===== config.mk =====
export PLATFORM = ihp-sg13g2
export DESIGN_NAME = id_ex_operand_stage
export DESIGN_NICKNAME = d
export VERILOG_FILES = /design/src/rtl/cpu_types_pkg.sv /design/src/rtl/id_ex_operand_stage_fwd_mux.sv /design/src/rtl/id_ex_operand_stage.sv
export SDC_FILE = /design/constraint.sdc
export NUM_CORES = 1
export LEC_CHECK = 0
export BUFFER_PORTS_ARGS = -buffer_cell sg13g2_buf_2
export CORE_ASPECT_RATIO = 2
export CORE_MARGIN = 25
export CORE_UTILIZATION = 51
export DETAILED_ROUTE_END_ITERATION = 8
export PLACE_DENSITY = 0.88
export SLEW_MARGIN = 20
export SYNTH_ARGS = -nofsm -noshare
export SYNTH_HDL_FRONTEND = slang
export SYNTH_HIERARCHICAL = 1
export SYNTH_SLANG_ARGS = --single-unit

===== constraint.sdc =====
create_clock -name CLK -period 1.1 [get_ports CLK]
set_input_delay 0 -clock CLK [delete_from_list [all_inputs] [get_ports CLK]]
set_output_delay 0 -clock CLK [all_outputs]
set_load 0.005 [all_outputs]

===== src/rtl/cpu_types_pkg.sv =====
// Shared CPU datapath types for the ID/EX operand stage and its forwarding muxes.
package cpu_types_pkg;

  localparam int WORD_W = 32;
  localparam int REG_W  = 5;

  typedef logic [WORD_W-1:0] word_t;
  typedef logic [REG_W-1:0]  regbits_t;

  typedef enum logic [3:0] {
    ALU_SLL  = 4'd0,
    ALU_SRL  = 4'd1,
    ALU_ADD  = 4'd2,
    ALU_SUB  = 4'd3,
    ALU_AND  = 4'd4,
    ALU_OR   = 4'd5,
    ALU_XOR  = 4'd6,
    ALU_NOR  = 4'd7,
    ALU_SLT  = 4'd8,
    ALU_SLTU = 4'd9
  } aluop_t;

  // Encoding 2'b11 is not named; it behaves as BSEL_REG.
  typedef enum logic [1:0] {
    BSEL_REG   = 2'b00,
    BSEL_IMM   = 2'b01,
    BSEL_SHAMT = 2'b10
  } bsel_t;

  // Encoding 2'b11 is not named; it behaves as EXT_ZERO.
  typedef enum logic [1:0] {
    EXT_ZERO = 2'b00,
    EXT_SIGN = 2'b01,
    EXT_LUI  = 2'b10
  } extop_t;

  // Everything the stage latches from decode; the immediate is stored already extended.
  typedef struct packed {
    logic [3:0] aluop;
    word_t      rdat1;
    word_t      rdat2;
    regbits_t   rs;
    regbits_t   rt;
    regbits_t   wsel;
    logic       regwen;
    word_t      imm;
    logic [4:0] shamt;
    logic [1:0] bsel;
  } idex_t;

  function automatic word_t ext_imm(input logic [15:0] imm16, input logic [1:0] extop);
    case (extop)
      EXT_SIGN: return {{16{imm16[15]}}, imm16};
      EXT_LUI:  return {imm16, 16'h0000};
      default:  return {16'h0000, imm16};
    endcase
  endfunction

endpackage


===== src/rtl/id_ex_operand_stage_fwd_mux.sv =====
// Per-operand result forwarding: EX/MEM beats MEM/WB, register 0 never forwards.
// With ID_EX_FORWARD_EN undefined the mux collapses to a wire from the latched data.
module fwd_mux #(
  parameter int WORD_W = 32,
  parameter int REG_W  = 5
) (
  input  logic [REG_W-1:0]  idx,
  input  logic [WORD_W-1:0] dat,
  input  logic              p1_regwen,
  input  logic [REG_W-1:0]  p1_wsel,
  input  logic [WORD_W-1:0] p1_dat,
  input  logic              p2_regwen,
  input  logic [REG_W-1:0]  p2_wsel,
  input  logic [WORD_W-1:0] p2_dat,
  output logic [WORD_W-1:0] fwd
);

`ifdef ID_EX_FORWARD_EN
  // Pick the youngest in-flight producer of idx, else the register file value.
  always_comb begin
    fwd = dat;
    if (p1_regwen && (p1_wsel == idx) && (idx != '0))
      fwd = p1_dat;
    else if (p2_regwen && (p2_wsel == idx) && (idx != '0))
      fwd = p2_dat;
  end
`else
  logic unused_prod;
  assign unused_prod = ^{idx, p1_regwen, p1_wsel, p1_dat, p2_regwen, p2_wsel, p2_dat};
  assign fwd = dat;
`endif

endmodule


===== src/rtl/id_ex_operand_stage.sv =====
// ID/EX boundary register feeding the ALU: handshake capture, immediate/shamt
// selection for PortB, and EX/MEM + MEM/WB forwarding (ID_EX_FORWARD_EN).
module id_ex_operand_stage
  import cpu_types_pkg::*;
#(
  parameter int WORD_W = cpu_types_pkg::WORD_W,
  parameter int REG_W  = cpu_types_pkg::REG_W
) (
  input  logic              CLK,
  input  logic              RST,
  input  logic              flush,
  input  logic              in_valid,
  output logic              in_ready,
  input  logic [3:0]        id_aluop,
  input  logic [WORD_W-1:0] id_rdat1,
  input  logic [WORD_W-1:0] id_rdat2,
  input  logic [REG_W-1:0]  id_rs,
  input  logic [REG_W-1:0]  id_rt,
  input  logic [REG_W-1:0]  id_wsel,
  input  logic              id_regwen,
  input  logic [15:0]       id_imm16,
  input  logic [4:0]        id_shamt,
  input  logic [1:0]        id_bsel,
  input  logic [1:0]        id_extop,
  input  logic              ex_ready,
  input  logic              exmem_regwen,
  input  logic [REG_W-1:0]  exmem_wsel,
  input  logic [WORD_W-1:0] exmem_result,
  input  logic              memwb_regwen,
  input  logic [REG_W-1:0]  memwb_wsel,
  input  logic [WORD_W-1:0] memwb_wdat,
  output logic              ex_valid,
  output logic [3:0]        ex_aluop,
  output logic [WORD_W-1:0] ex_porta,
  output logic [WORD_W-1:0] ex_portb,
  output logic [WORD_W-1:0] ex_storedat,
  output logic [REG_W-1:0]  ex_wsel,
  output logic              ex_regwen
);

  idex_t             lat;
  logic              load;
  logic [WORD_W-1:0] fwd_a;
  logic [WORD_W-1:0] fwd_b;

  // A slot is free when empty or when execute takes the current occupant.
  assign in_ready = !ex_valid || ex_ready;
  assign load     = in_valid && in_ready;

  // Stage register: reset > flush > load > drain; otherwise hold.
  always_ff @(posedge CLK) begin
    if (RST) begin
      ex_valid <= 1'b0;
      lat      <= '0;
    end else if (flush) begin
      ex_valid <= 1'b0;
    end else if (load) begin
      ex_valid   <= 1'b1;
      lat.aluop  <= id_aluop;
      lat.rdat1  <= id_rdat1;
      lat.rdat2  <= id_rdat2;
      lat.rs     <= id_rs;
      lat.rt     <= id_rt;
      lat.wsel   <= id_wsel;
      lat.regwen <= id_regwen;
      lat.imm    <= ext_imm(id_imm16, id_extop);
      lat.shamt  <= id_shamt;
      lat.bsel   <= id_bsel;
    end else if (ex_ready) begin
      ex_valid <= 1'b0;
    end
  end

  fwd_mux #(.WORD_W(WORD_W), .REG_W(REG_W)) u_fwd_a (
    .idx(lat.rs), .dat(lat.rdat1),
    .p1_regwen(exmem_regwen), .p1_wsel(exmem_wsel), .p1_dat(exmem_result),
    .p2_regwen(memwb_regwen), .p2_wsel(memwb_wsel), .p2_dat(memwb_wdat),
    .fwd(fwd_a)
  );

  fwd_mux #(.WORD_W(WORD_W), .REG_W(REG_W)) u_fwd_b (
    .idx(lat.rt), .dat(lat.rdat2),
    .p1_regwen(exmem_regwen), .p1_wsel(exmem_wsel), .p1_dat(exmem_result),
    .p2_regwen(memwb_regwen), .p2_wsel(memwb_wsel), .p2_dat(memwb_wdat),
    .fwd(fwd_b)
  );

  // PortB source select; the unnamed 2'b11 encoding falls back to the register.
  always_comb begin
    ex_portb = fwd_b;
    case (lat.bsel)
      BSEL_IMM:   ex_portb = lat.imm;
      BSEL_SHAMT: ex_portb = {{(WORD_W-5){1'b0}}, lat.shamt};
      default:    ex_portb = fwd_b;
    endcase
  end

  assign ex_aluop    = lat.aluop;
  assign ex_porta    = fwd_a;
  assign ex_storedat = fwd_b;
  assign ex_wsel     = lat.wsel;
  assign ex_regwen   = lat.regwen && ex_valid;

endmodule


==> results of run 1 <==
==> worst max path at each step <==
stage | to | cells after the start
floorplan | lat[27] | 6
global placement | ex_wsel[2] | 6
detailed placement | ex_portb[15] | 5
CTS | ex_portb[9] | 7
global route | ex_portb[29] | 7
finish | ex_portb[29] | 7
==> timing repair <==
action | in CTS | in global routing
setup buffers | 9 | 17
pin swaps | 4 | 19
endpoints found under the hold margin | 114 | 0
endpoints found under the setup margin | 33 | 130
hold buffers | 103 | 0
resized for setup | 56 | 90
==> flip-flops by register name, indices dropped and copies added, names as in the netlist <==
register	flops
lat	104
ex_wsel	5
ex_aluop	4
ex_valid	1
==> cells in the final DEF (no fill, tap or decap) <==
cell type and instances:
inv_1 29, a221oi_1 15, nor2_2 2, a21oi_1 121, nand2_2 18, nand4_1 17, inv_4 1, nor2b_2 12
and2_1 1, nand3_1 81, dfrbpq_2 3, buf_8 65, nand2b_1 6, nor2_1 4, a21oi_2 9, and3_2 1
nand2_1 25, tiehi 114, dlygate4sd3_1 102, mux2_1 5, nand2b_2 1, and2_2 1, xor2_1 1, dfrbpq_1 111
nand3b_1 1, buf_4 14, buf_2 237, nor2b_1 18, o21ai_1 130, nor3_1 1, buf_16 25, buf_1 72
==> worst max-delay path: stages (launching register included) <==
cell	delay [ns]
dfrbpq_2	0.22
buf_1	0.10
buf_8	0.09
buf_16	0.08
nor2b_1	0.11
a21oi_1	0.06
o21ai_1	0.09
buf_2	0.10
==> area by class of cell <==
cell class,count,area (um^2),share of cell area
timing repair buffer,466,5700,0.312
inverter,16,92.5,0.00505
multi-input combinational,470,4520,0.247
clock inverter,14,76.2,0.00416
sequential,114,5590,0.305
tie,114,827,0.0452
clock buffer,49,1500,0.0821
==> per-stage QoR <==
stage                     utilization  TNS, ns  area, um^2  std cells  hold WS [ns]
after CTS                       0.809    -1.54       17700       1231        0.0185
final                           0.838    -1.80       18300       1243        0.0775
after global routing            0.838    -4.79       18300       1243        0.0786
after global placement          0.639        0       14000       1054         0.142
after detailed placement        0.640        0       14000       1056         0.146
after floorplan                     -        0       12200        870        0.0587
==> metal layers <==
layer / part of all wire / global-route usage
Metal2: 0.51 / 0.346
Metal4: 0.11 / 0.0225
Metal5: 0.00045 / 0
Metal3: 0.38 / 0.172
==> power breakdown <==
group / switching [mW] / total (mW) / internal, mW
registers: 0.104 / 5.96 / 5.86
logic: 0.644 / 1.34 / 0.693
clock network: 1.78 / 6.12 / 4.34
==> impl_metrics.env, run 1 <==
export IMPL_critPathKind="reg2out"
export IMPL_wl_metal2_um=21300
export IMPL_die_width_um=156
export IMPL_cts_tree="built"
export IMPL_required_ns=1.10
export IMPL_setup_violations=43
export IMPL_cp_arrival_ns=1.21
export IMPL_grt_pass1_vias=7265
export IMPL_ir_worst_vdd_v=0.0193
export IMPL_clk_latency_ns=0.36
export IMPL_timing_fmax_ghz=0.827
export IMPL_start_util=0.522
export IMPL_slew_headroom=0.908
export IMPL_whs_endpoint="lat[12]"
export IMPL_yosysWarnings=5
export IMPL_drv_slew=0
export IMPL_io_buffers=211
export IMPL_cp_start_kind="flop"
export IMPL_violations="fanout limit, setup timing"
export IMPL_startpoint="lat[0]"
export IMPL_gp_congestion=0.581
export IMPL_overflow=0
export IMPL_rr_worst_depth=7
export IMPL_rsz0062_at_grt="yes"
export IMPL_layout_setup_ws_ns=-0.109
export IMPL_netlist_area_um2=11400
export IMPL_reg2reg_from="ex_valid"
export IMPL_finalHoldViolCount=0
export IMPL_r2r_end="lat[37]"
export IMPL_via_per_inst=6.34
export IMPL_layout_nets=1421
export IMPL_worst_slew_pin_slew_ns=0.230
export IMPL_p_leak_nw=441
export IMPL_first_pass_iters=5
export IMPL_core_area_um2=21900
export IMPL_drive_above_1_share=0.313
export IMPL_hp_start="id_extop[1]"
export IMPL_clkSinkCount=114
export IMPL_vias=7877
export IMPL_fin_crit_ns=1.21
export IMPL_root_buffer="buf_8"
export IMPL_grt_antenna_before_repair=0
export IMPL_crit_fanout=7
export IMPL_drt_wl_total_um=41900
export IMPL_drc=0
export IMPL_first_iter_violations=714
export IMPL_clk_transition_reported_paths_ns=0.02
export IMPL_r2r_slack_ns=-0.06
export IMPL_rows=55
export IMPL_cap_violations=0
export IMPL_grt_start_max_net_pins=17
export IMPL_grt_pass1_wl_um=57500
export IMPL_fin_worst_skew_ns=0.00723
export IMPL_dr_wl_metal3_um=16000
export IMPL_worstHoldPathType="in2reg"
export IMPL_antenna_cells=0
export IMPL_wl_per_cell_um=33.7
export IMPL_synth_cells=757
export IMPL_area_growth_pct=60.5
export IMPL_fillers=663
export IMPL_syn_avg_cell_area_um2=15.1
export IMPL_min_path_cells=4
export IMPL_ant_nets=0
export IMPL_clock_path_buffers=3
export IMPL_tapCellCount=0
export IMPL_fin_crit_sh=1.10
export IMPL_dp_slack_ns=0.0480
export IMPL_drv_fanout=1
export IMPL_run_status="complete, but fails checks"
export IMPL_grt_usage=0.130
export IMPL_p_total_mw=13.4
export IMPL_dr_wl_metal4_um=4610
export IMPL_die_height_um=262
export IMPL_io_pins=298
export IMPL_hpwl_um=25600
export IMPL_crit_path_end_kind="primary output"
export IMPL_dieArea_um2=40700
export IMPL_h_tree_depth=5
export IMPL_cts_buffers=49
export IMPL_p_per_area_nw_per_um2=733
No activity file was read; power rests on OpenSTA's default activity.
==> run 2: changes to the inputs <==
==> constraint.sdc (replaced) <==
create_clock -name CLK -period 1.1 [get_ports CLK]
set_input_delay 0 -clock CLK [delete_from_list [all_inputs] [get_ports CLK]]
set_output_delay 0 -clock CLK [all_outputs]
set_load 0.05 [all_outputs]
==> run 2 against run 1 <==
Effect of this change: the flow still finishes with violations (fanout limit, setup timing); clock-buffer cell count did not move; clock skew grew 0.0053 ns; critical path depth decreased by 1; via count is 5.5% higher; critical endpoint is now ex_portb[30]; largest power group unchanged; highest routed layer unchanged.
==> impl_metrics.env, run 2 (synthesis results as in run 1) <==
export IMPL_globalRoutemetal3Util=0.174
export IMPL_grt_util_metal2=0.370
export IMPL_first_iter_violations=932
export IMPL_worstHoldPathType="in2reg"
export IMPL_core_area_um2=21900
export IMPL_grt_use_metal4=0.0305
export IMPL_drt_wl_total_um=45300
export IMPL_fillers=598
export IMPL_clk_latency_ns=0.38
export IMPL_run_status="complete, but fails checks"
export IMPL_timing_fmax_ghz=0.773
export IMPL_dieArea_um2=40700
export IMPL_finalHoldViolCount=0
export IMPL_layout_nets=1431
export IMPL_area_growth_pct=65.2
export IMPL_slowest_delay_ns=0.20
export IMPL_drv_slew=0
export IMPL_crit_path_end_kind="primary output"
export IMPL_final_common_cell="buf_2"
export IMPL_clkSinkCount=114
export IMPL_io_pins=298
export IMPL_ant_nets=0
export IMPL_p_leak_nw=427
export IMPL_gp_congestion=0.575
export IMPL_placed_cell_area_um2=14000
export IMPL_layout_setup_ws_ns=-0.194
export IMPL_setup_tns_ns=-3.43
export IMPL_final_area_um2=18800
export IMPL_crit_fanout=7
export IMPL_cts_tree="built"
export IMPL_p_per_area_nw_per_um2=740
export IMPL_worst_slew_pin_slew_ns=0.244
export IMPL_ir_worst_vdd_v=0.00940
export IMPL_r2r_slack_ns=-0.06
export IMPL_via_per_inst=6.63
export IMPL_io_buffers=211
export IMPL_root_buffer="buf_8"
export IMPL_hpwl_um=25900
export IMPL_dp_slack_ns=-0.323
export IMPL_p_total_mw=13.9
export IMPL_path_buf_inv=3
export IMPL_required_ns=1.10
export IMPL_worst_hold_slack_ns=0.0327
export IMPL_fin_crit_ns=1.29
export IMPL_grt_usage=0.137
export IMPL_drc=0
export IMPL_fin_crit_sh=1.18
export IMPL_tapCellCount=0
export IMPL_wl_per_cell_um=36.1
export IMPL_drive_above_1_share=0.326
export IMPL_hp_start="RST"
export IMPL_critical_path_cell_chain="buf_8, buf_4, nor2b_1, a21oi_1, o21ai_1, buf_4"
export IMPL_grt_antenna_before_repair=0
export IMPL_clock_path_buffers=3
export IMPL_grt_pass1_vias=7461
export IMPL_crit_top_cell="buf_4"
export IMPL_grt_start_max_net_pins=17
export IMPL_antenna_cells=0
export IMPL_cap_violations=0
export IMPL_die_height_um=262
export IMPL_cp_arrival_ns=1.29
export IMPL_reg2reg_from="ex_valid"
export IMPL_regMostFlops="lat"
export IMPL_grt_busiest_layer="Metal2"
export IMPL_vias=8311
export IMPL_rsz0062_at_grt="yes"
export IMPL_grt_pass1_wl_um=60700
export IMPL_cp_slowest_cell="dfrbpq_2"
export IMPL_cp_top_family="buffers and inverters"
export IMPL_cp_start_kind="flop"
export IMPL_die_width_um=156
export IMPL_cts_buffers=49
export IMPL_clk_transition_reported_paths_ns=0.02
export IMPL_startpoint="lat[0]"
export IMPL_fin_worst_skew_ns=0.0125
export IMPL_first_pass_iters=7
export IMPL_overflow=0
export IMPL_critPathKind="reg2out"
export IMPL_largest_reg_flops=104
export IMPL_drv_fanout=1
export IMPL_violations="fanout limit, setup timing"
export IMPL_h_tree_depth=5
export IMPL_layout_common_cells="buf_2 (203), o21ai_1 (130), tiehi (114), a21oi_1 (111), dfrbpq_1 (111)"
export IMPL_start_util=0.522
export IMPL_rows=55
export IMPL_slew_headroom=0.903
export IMPL_setup_violations=38
run 2: layout make-up:
cell class / count / area [um^2] / share of cell area
repair buffers: 476 / 6170 / 0.327
flip-flops and latches: 114 / 5590 / 0.297
multi-input cells: 470 / 4580 / 0.243
clock buffers: 49 / 1500 / 0.0798
tie cells: 114 / 827 / 0.0439
inverters: 16 / 92.5 / 0.00491
clock inverters: 14 / 76.2 / 0.00404
run 2: tightest hold or removal path: stages:
cell     delay, ns
buf_2         0.13
buf_1         0.18
a21oi_1       0.06
run 2: through the flow:
step                      utilization  cells
after floorplan                     -    870
after global placement          0.641   1054
after detailed placement        0.642   1058
after CTS                       0.830   1241
after global routing            0.862   1253
final                           0.862   1253
run 2: worst paths after layout:
kind | endpoint | cells past startpoint
worst max-delay path | ex_portb[30] | 6
worst min-delay path | lat[9] | 3
worst max register to register | lat[11] | 7
worst min register to register | lat[88] | 2
run 2: routing by layer:
metal	vias up	wire [um]
Metal5	-	58
Metal4	13	6840
Metal3	783	16700
Metal2	3972	21700
Metal1	3543	-
run 2: repair_timing:
item                       4_1_cts  5_1_grt
setup buffers                   16       13
setup endpoints to repair       82      122
pin swaps                        4       29
resized for setup              107      102
hold endpoints to repair       114        0
hold buffers                   105        0
run 2: power breakdown:
group / total (mW) / internal, mW / switching, mW
clock network: 6.21 / 4.34 / 1.87
logic: 1.77 / 0.781 / 0.987
registers: 5.96 / 5.86 / 0.106
==> run 3: changes to the inputs <==
CORE_UTILIZATION = 55   (was 51)
PLACE_DENSITY = 0.94   (was 0.88)
clock period = 1.5 ns   (was 1.1 ns; I/O delays follow)
==> run 3 against run 2 <==
Effect of this change: the run ends with fanout limit unresolved; register-to-register slack better by 0.12 ns; final area decreased by 9.4%; sequential power fell by 27%; core utilization shrank 2.0 points; clock skew is 0.0047 ns lower; non-clock buffer count shrank 43; critical path type is now reg2reg.
==> impl_metrics.env, run 3 (synthesis results as in run 1) <==
export IMPL_fillers=659
export IMPL_cp_arrival_ns=1.69
export IMPL_via_per_inst=6.24
export IMPL_worst_slew_pin_slew_ns=0.231
export IMPL_core_area_um2=20300
export IMPL_critPathKind="reg2reg"
export IMPL_timing_fmax_ghz=0.693
export IMPL_io_pins=298
export IMPL_rows=53
export IMPL_r2r_slack_ns=0.06
export IMPL_grt_antenna_before_repair=0
export IMPL_tapCellCount=0
export IMPL_layout_nets=1388
export IMPL_whs_endpoint="lat[75]"
export IMPL_drv_fanout=1
export IMPL_power_frac_clock=0.452
export IMPL_instances_no_fill=1210
export IMPL_regMostFlops="lat"
export IMPL_clock_path_buffers=3
export IMPL_die_width_um=152
export IMPL_vias=7550
export IMPL_dieArea_um2=38500
export IMPL_setup_violations=0
export IMPL_run_status="complete, but fails checks"
export IMPL_grt_start_max_net_pins=17
export IMPL_p_switching_mw=2.04
export IMPL_wl_metal2_um=19800
export IMPL_cap_violations=0
export IMPL_final_common_cell="buf_2"
export IMPL_drc=0
export IMPL_die_height_um=254
export IMPL_ant_nets=0
export IMPL_first_pass_iters=5
export IMPL_dp_cells=1040
export IMPL_setup_tns_ns=0
export IMPL_start_util=0.562
export IMPL_overflow=0
export IMPL_finalHoldViolCount=0
export IMPL_cts_buffers=49
export IMPL_hpwl_um=25100
export IMPL_pwr_share_seq=0.439
export IMPL_swShare=0.205
export IMPL_ir_worst_vdd_v=0.0202
export IMPL_dp_slack_ns=0.289
export IMPL_area_growth_pct=49.7
export IMPL_grt_pass1_wl_um=57400
export IMPL_p_comb_frac=0.109
export IMPL_cts_tree="built"
export IMPL_hp_start="ex_ready"
export IMPL_cp_start_kind="flop"
export IMPL_clk_latency_ns=0.36
export IMPL_layout_common_cells="buf_2 (222), a21oi_1 (130), o21ai_1 (130), tiehi (114), dfrbpq_1 (113)"
export IMPL_drive_above_1_share=0.242
export IMPL_fin_crit_ns=1.44
export IMPL_required_ns=1.75
export IMPL_min_path_cells=5
export IMPL_p_total_mw=9.94
export IMPL_fin_worst_skew_ns=0.00776
export IMPL_rr_worst_depth=8
export IMPL_antenna_cells=0
export IMPL_drv_slew=0
export IMPL_power_internal_mw=7.91
export IMPL_root_buffer="buf_8"
export IMPL_first_iter_violations=664
export IMPL_gp_congestion=0.579
export IMPL_crit_path_end_kind="flop"
export IMPL_violations="fanout limit"
export IMPL_utilization=0.842
export IMPL_reg2reg_from="ex_valid"
export IMPL_crit_fanout=7
export IMPL_p_leak_nw=376
export IMPL_slew_headroom=0.908
export IMPL_rsz0062_at_grt="no"
export IMPL_dr_wl_metal3_um=14900
export IMPL_clkSinkCount=114
export IMPL_p_per_area_nw_per_um2=582
export IMPL_worstHoldPathType="in2reg"
export IMPL_dr_wl_metal4_um=4150
export IMPL_drt_wl_total_um=38900
export IMPL_layout_setup_ws_ns=0.0580
export IMPL_grt_usage=0.135
export IMPL_grt_pass1_vias=7394
export IMPL_wl_per_cell_um=32.1
export IMPL_r2r_end="lat[86]"
export IMPL_largest_reg_flops=104
export IMPL_fin_crit_sh=0.961
export IMPL_h_tree_depth=5
export IMPL_io_buffers=211
export IMPL_clk_transition_reported_paths_ns=0.03
==> run 3: power by group through the flow <==
stage / Combinational, mW / Sequential, mW / Clock [mW]
6_report: 1.08 / 4.37 / 4.49
5_1_grt: 1.15 / 4.37 / 4.66
4_1_cts: 1.03 / 4.36 / 4.45
3_5_place_dp: 0.842 / 4.39 / 0
3_3_place_gp: 0.825 / 4.38 / 0
2_1_floorplan: 0.596 / 4.35 / 0
==> run 3: final cells by class <==
cell class / count / area, um^2 / share of cell area
Sequential cell: 114 / 5590 / 0.327
Tie cell: 114 / 827 / 0.0484
Multi-Input combinational cell: 470 / 4370 / 0.256
Timing Repair Buffer: 433 / 4630 / 0.271
Inverter: 16 / 88.9 / 0.00521
Clock buffer: 49 / 1500 / 0.0881
Clock inverter: 14 / 76.2 / 0.00446
==> run 3: how the worst max path moves through the flow <==
stage / startpoint / end / slack, ns / cells after the start
after floorplan: ex_valid / lat[27] / 0.48 / 6
after global placement: ex_valid / lat[69] / 0.30 / 6
after detailed placement: ex_valid / lat[66] / 0.29 / 6
after CTS: lat[0] / ex_portb[11] / 0.04 / 6
after global routing: lat[0] / ex_portb[17] / 0.006 / 5
final: ex_valid / lat[86] / 0.06 / 8
==> run 3: critical path, stage by stage, from the launching register on <==
cell,delay [ns]
dfrbpq_1,0.20
nor2b_2,0.12
inv_2,0.07
buf_4,0.12
buf_4,0.12
buf_2,0.10
nand3_1,0.11
a21oi_1,0.09
dlygate4sd3_1,0.38
==> run 3: timing repair <==
item,CTS,global route
endpoints found under the hold margin,114,0
gates resized for setup,4,17
setup buffers,0,0
endpoints found under the setup margin,10,13
hold buffers,107,0
==> run 3: through the flow <==
step / area (um^2) / hold slack (ns)
after floorplan: 12200 / 0.0587
after global placement: 13700 / 0.139
after detailed placement: 13700 / 0.143
after CTS: 17000 / 0.0217
after global routing: 17100 / 0.0571
final: 17100 / 0.0455
==> run 3: routing by layer <==
layer / global-route usage / share of wire / vias up
Metal1: - / - / 3450
Metal2: 0.362 / 0.51 / 3538
Metal3: 0.176 / 0.38 / 556
Metal4: 0.0258 / 0.11 / 6
Metal5: 0 / 0.00036 / -
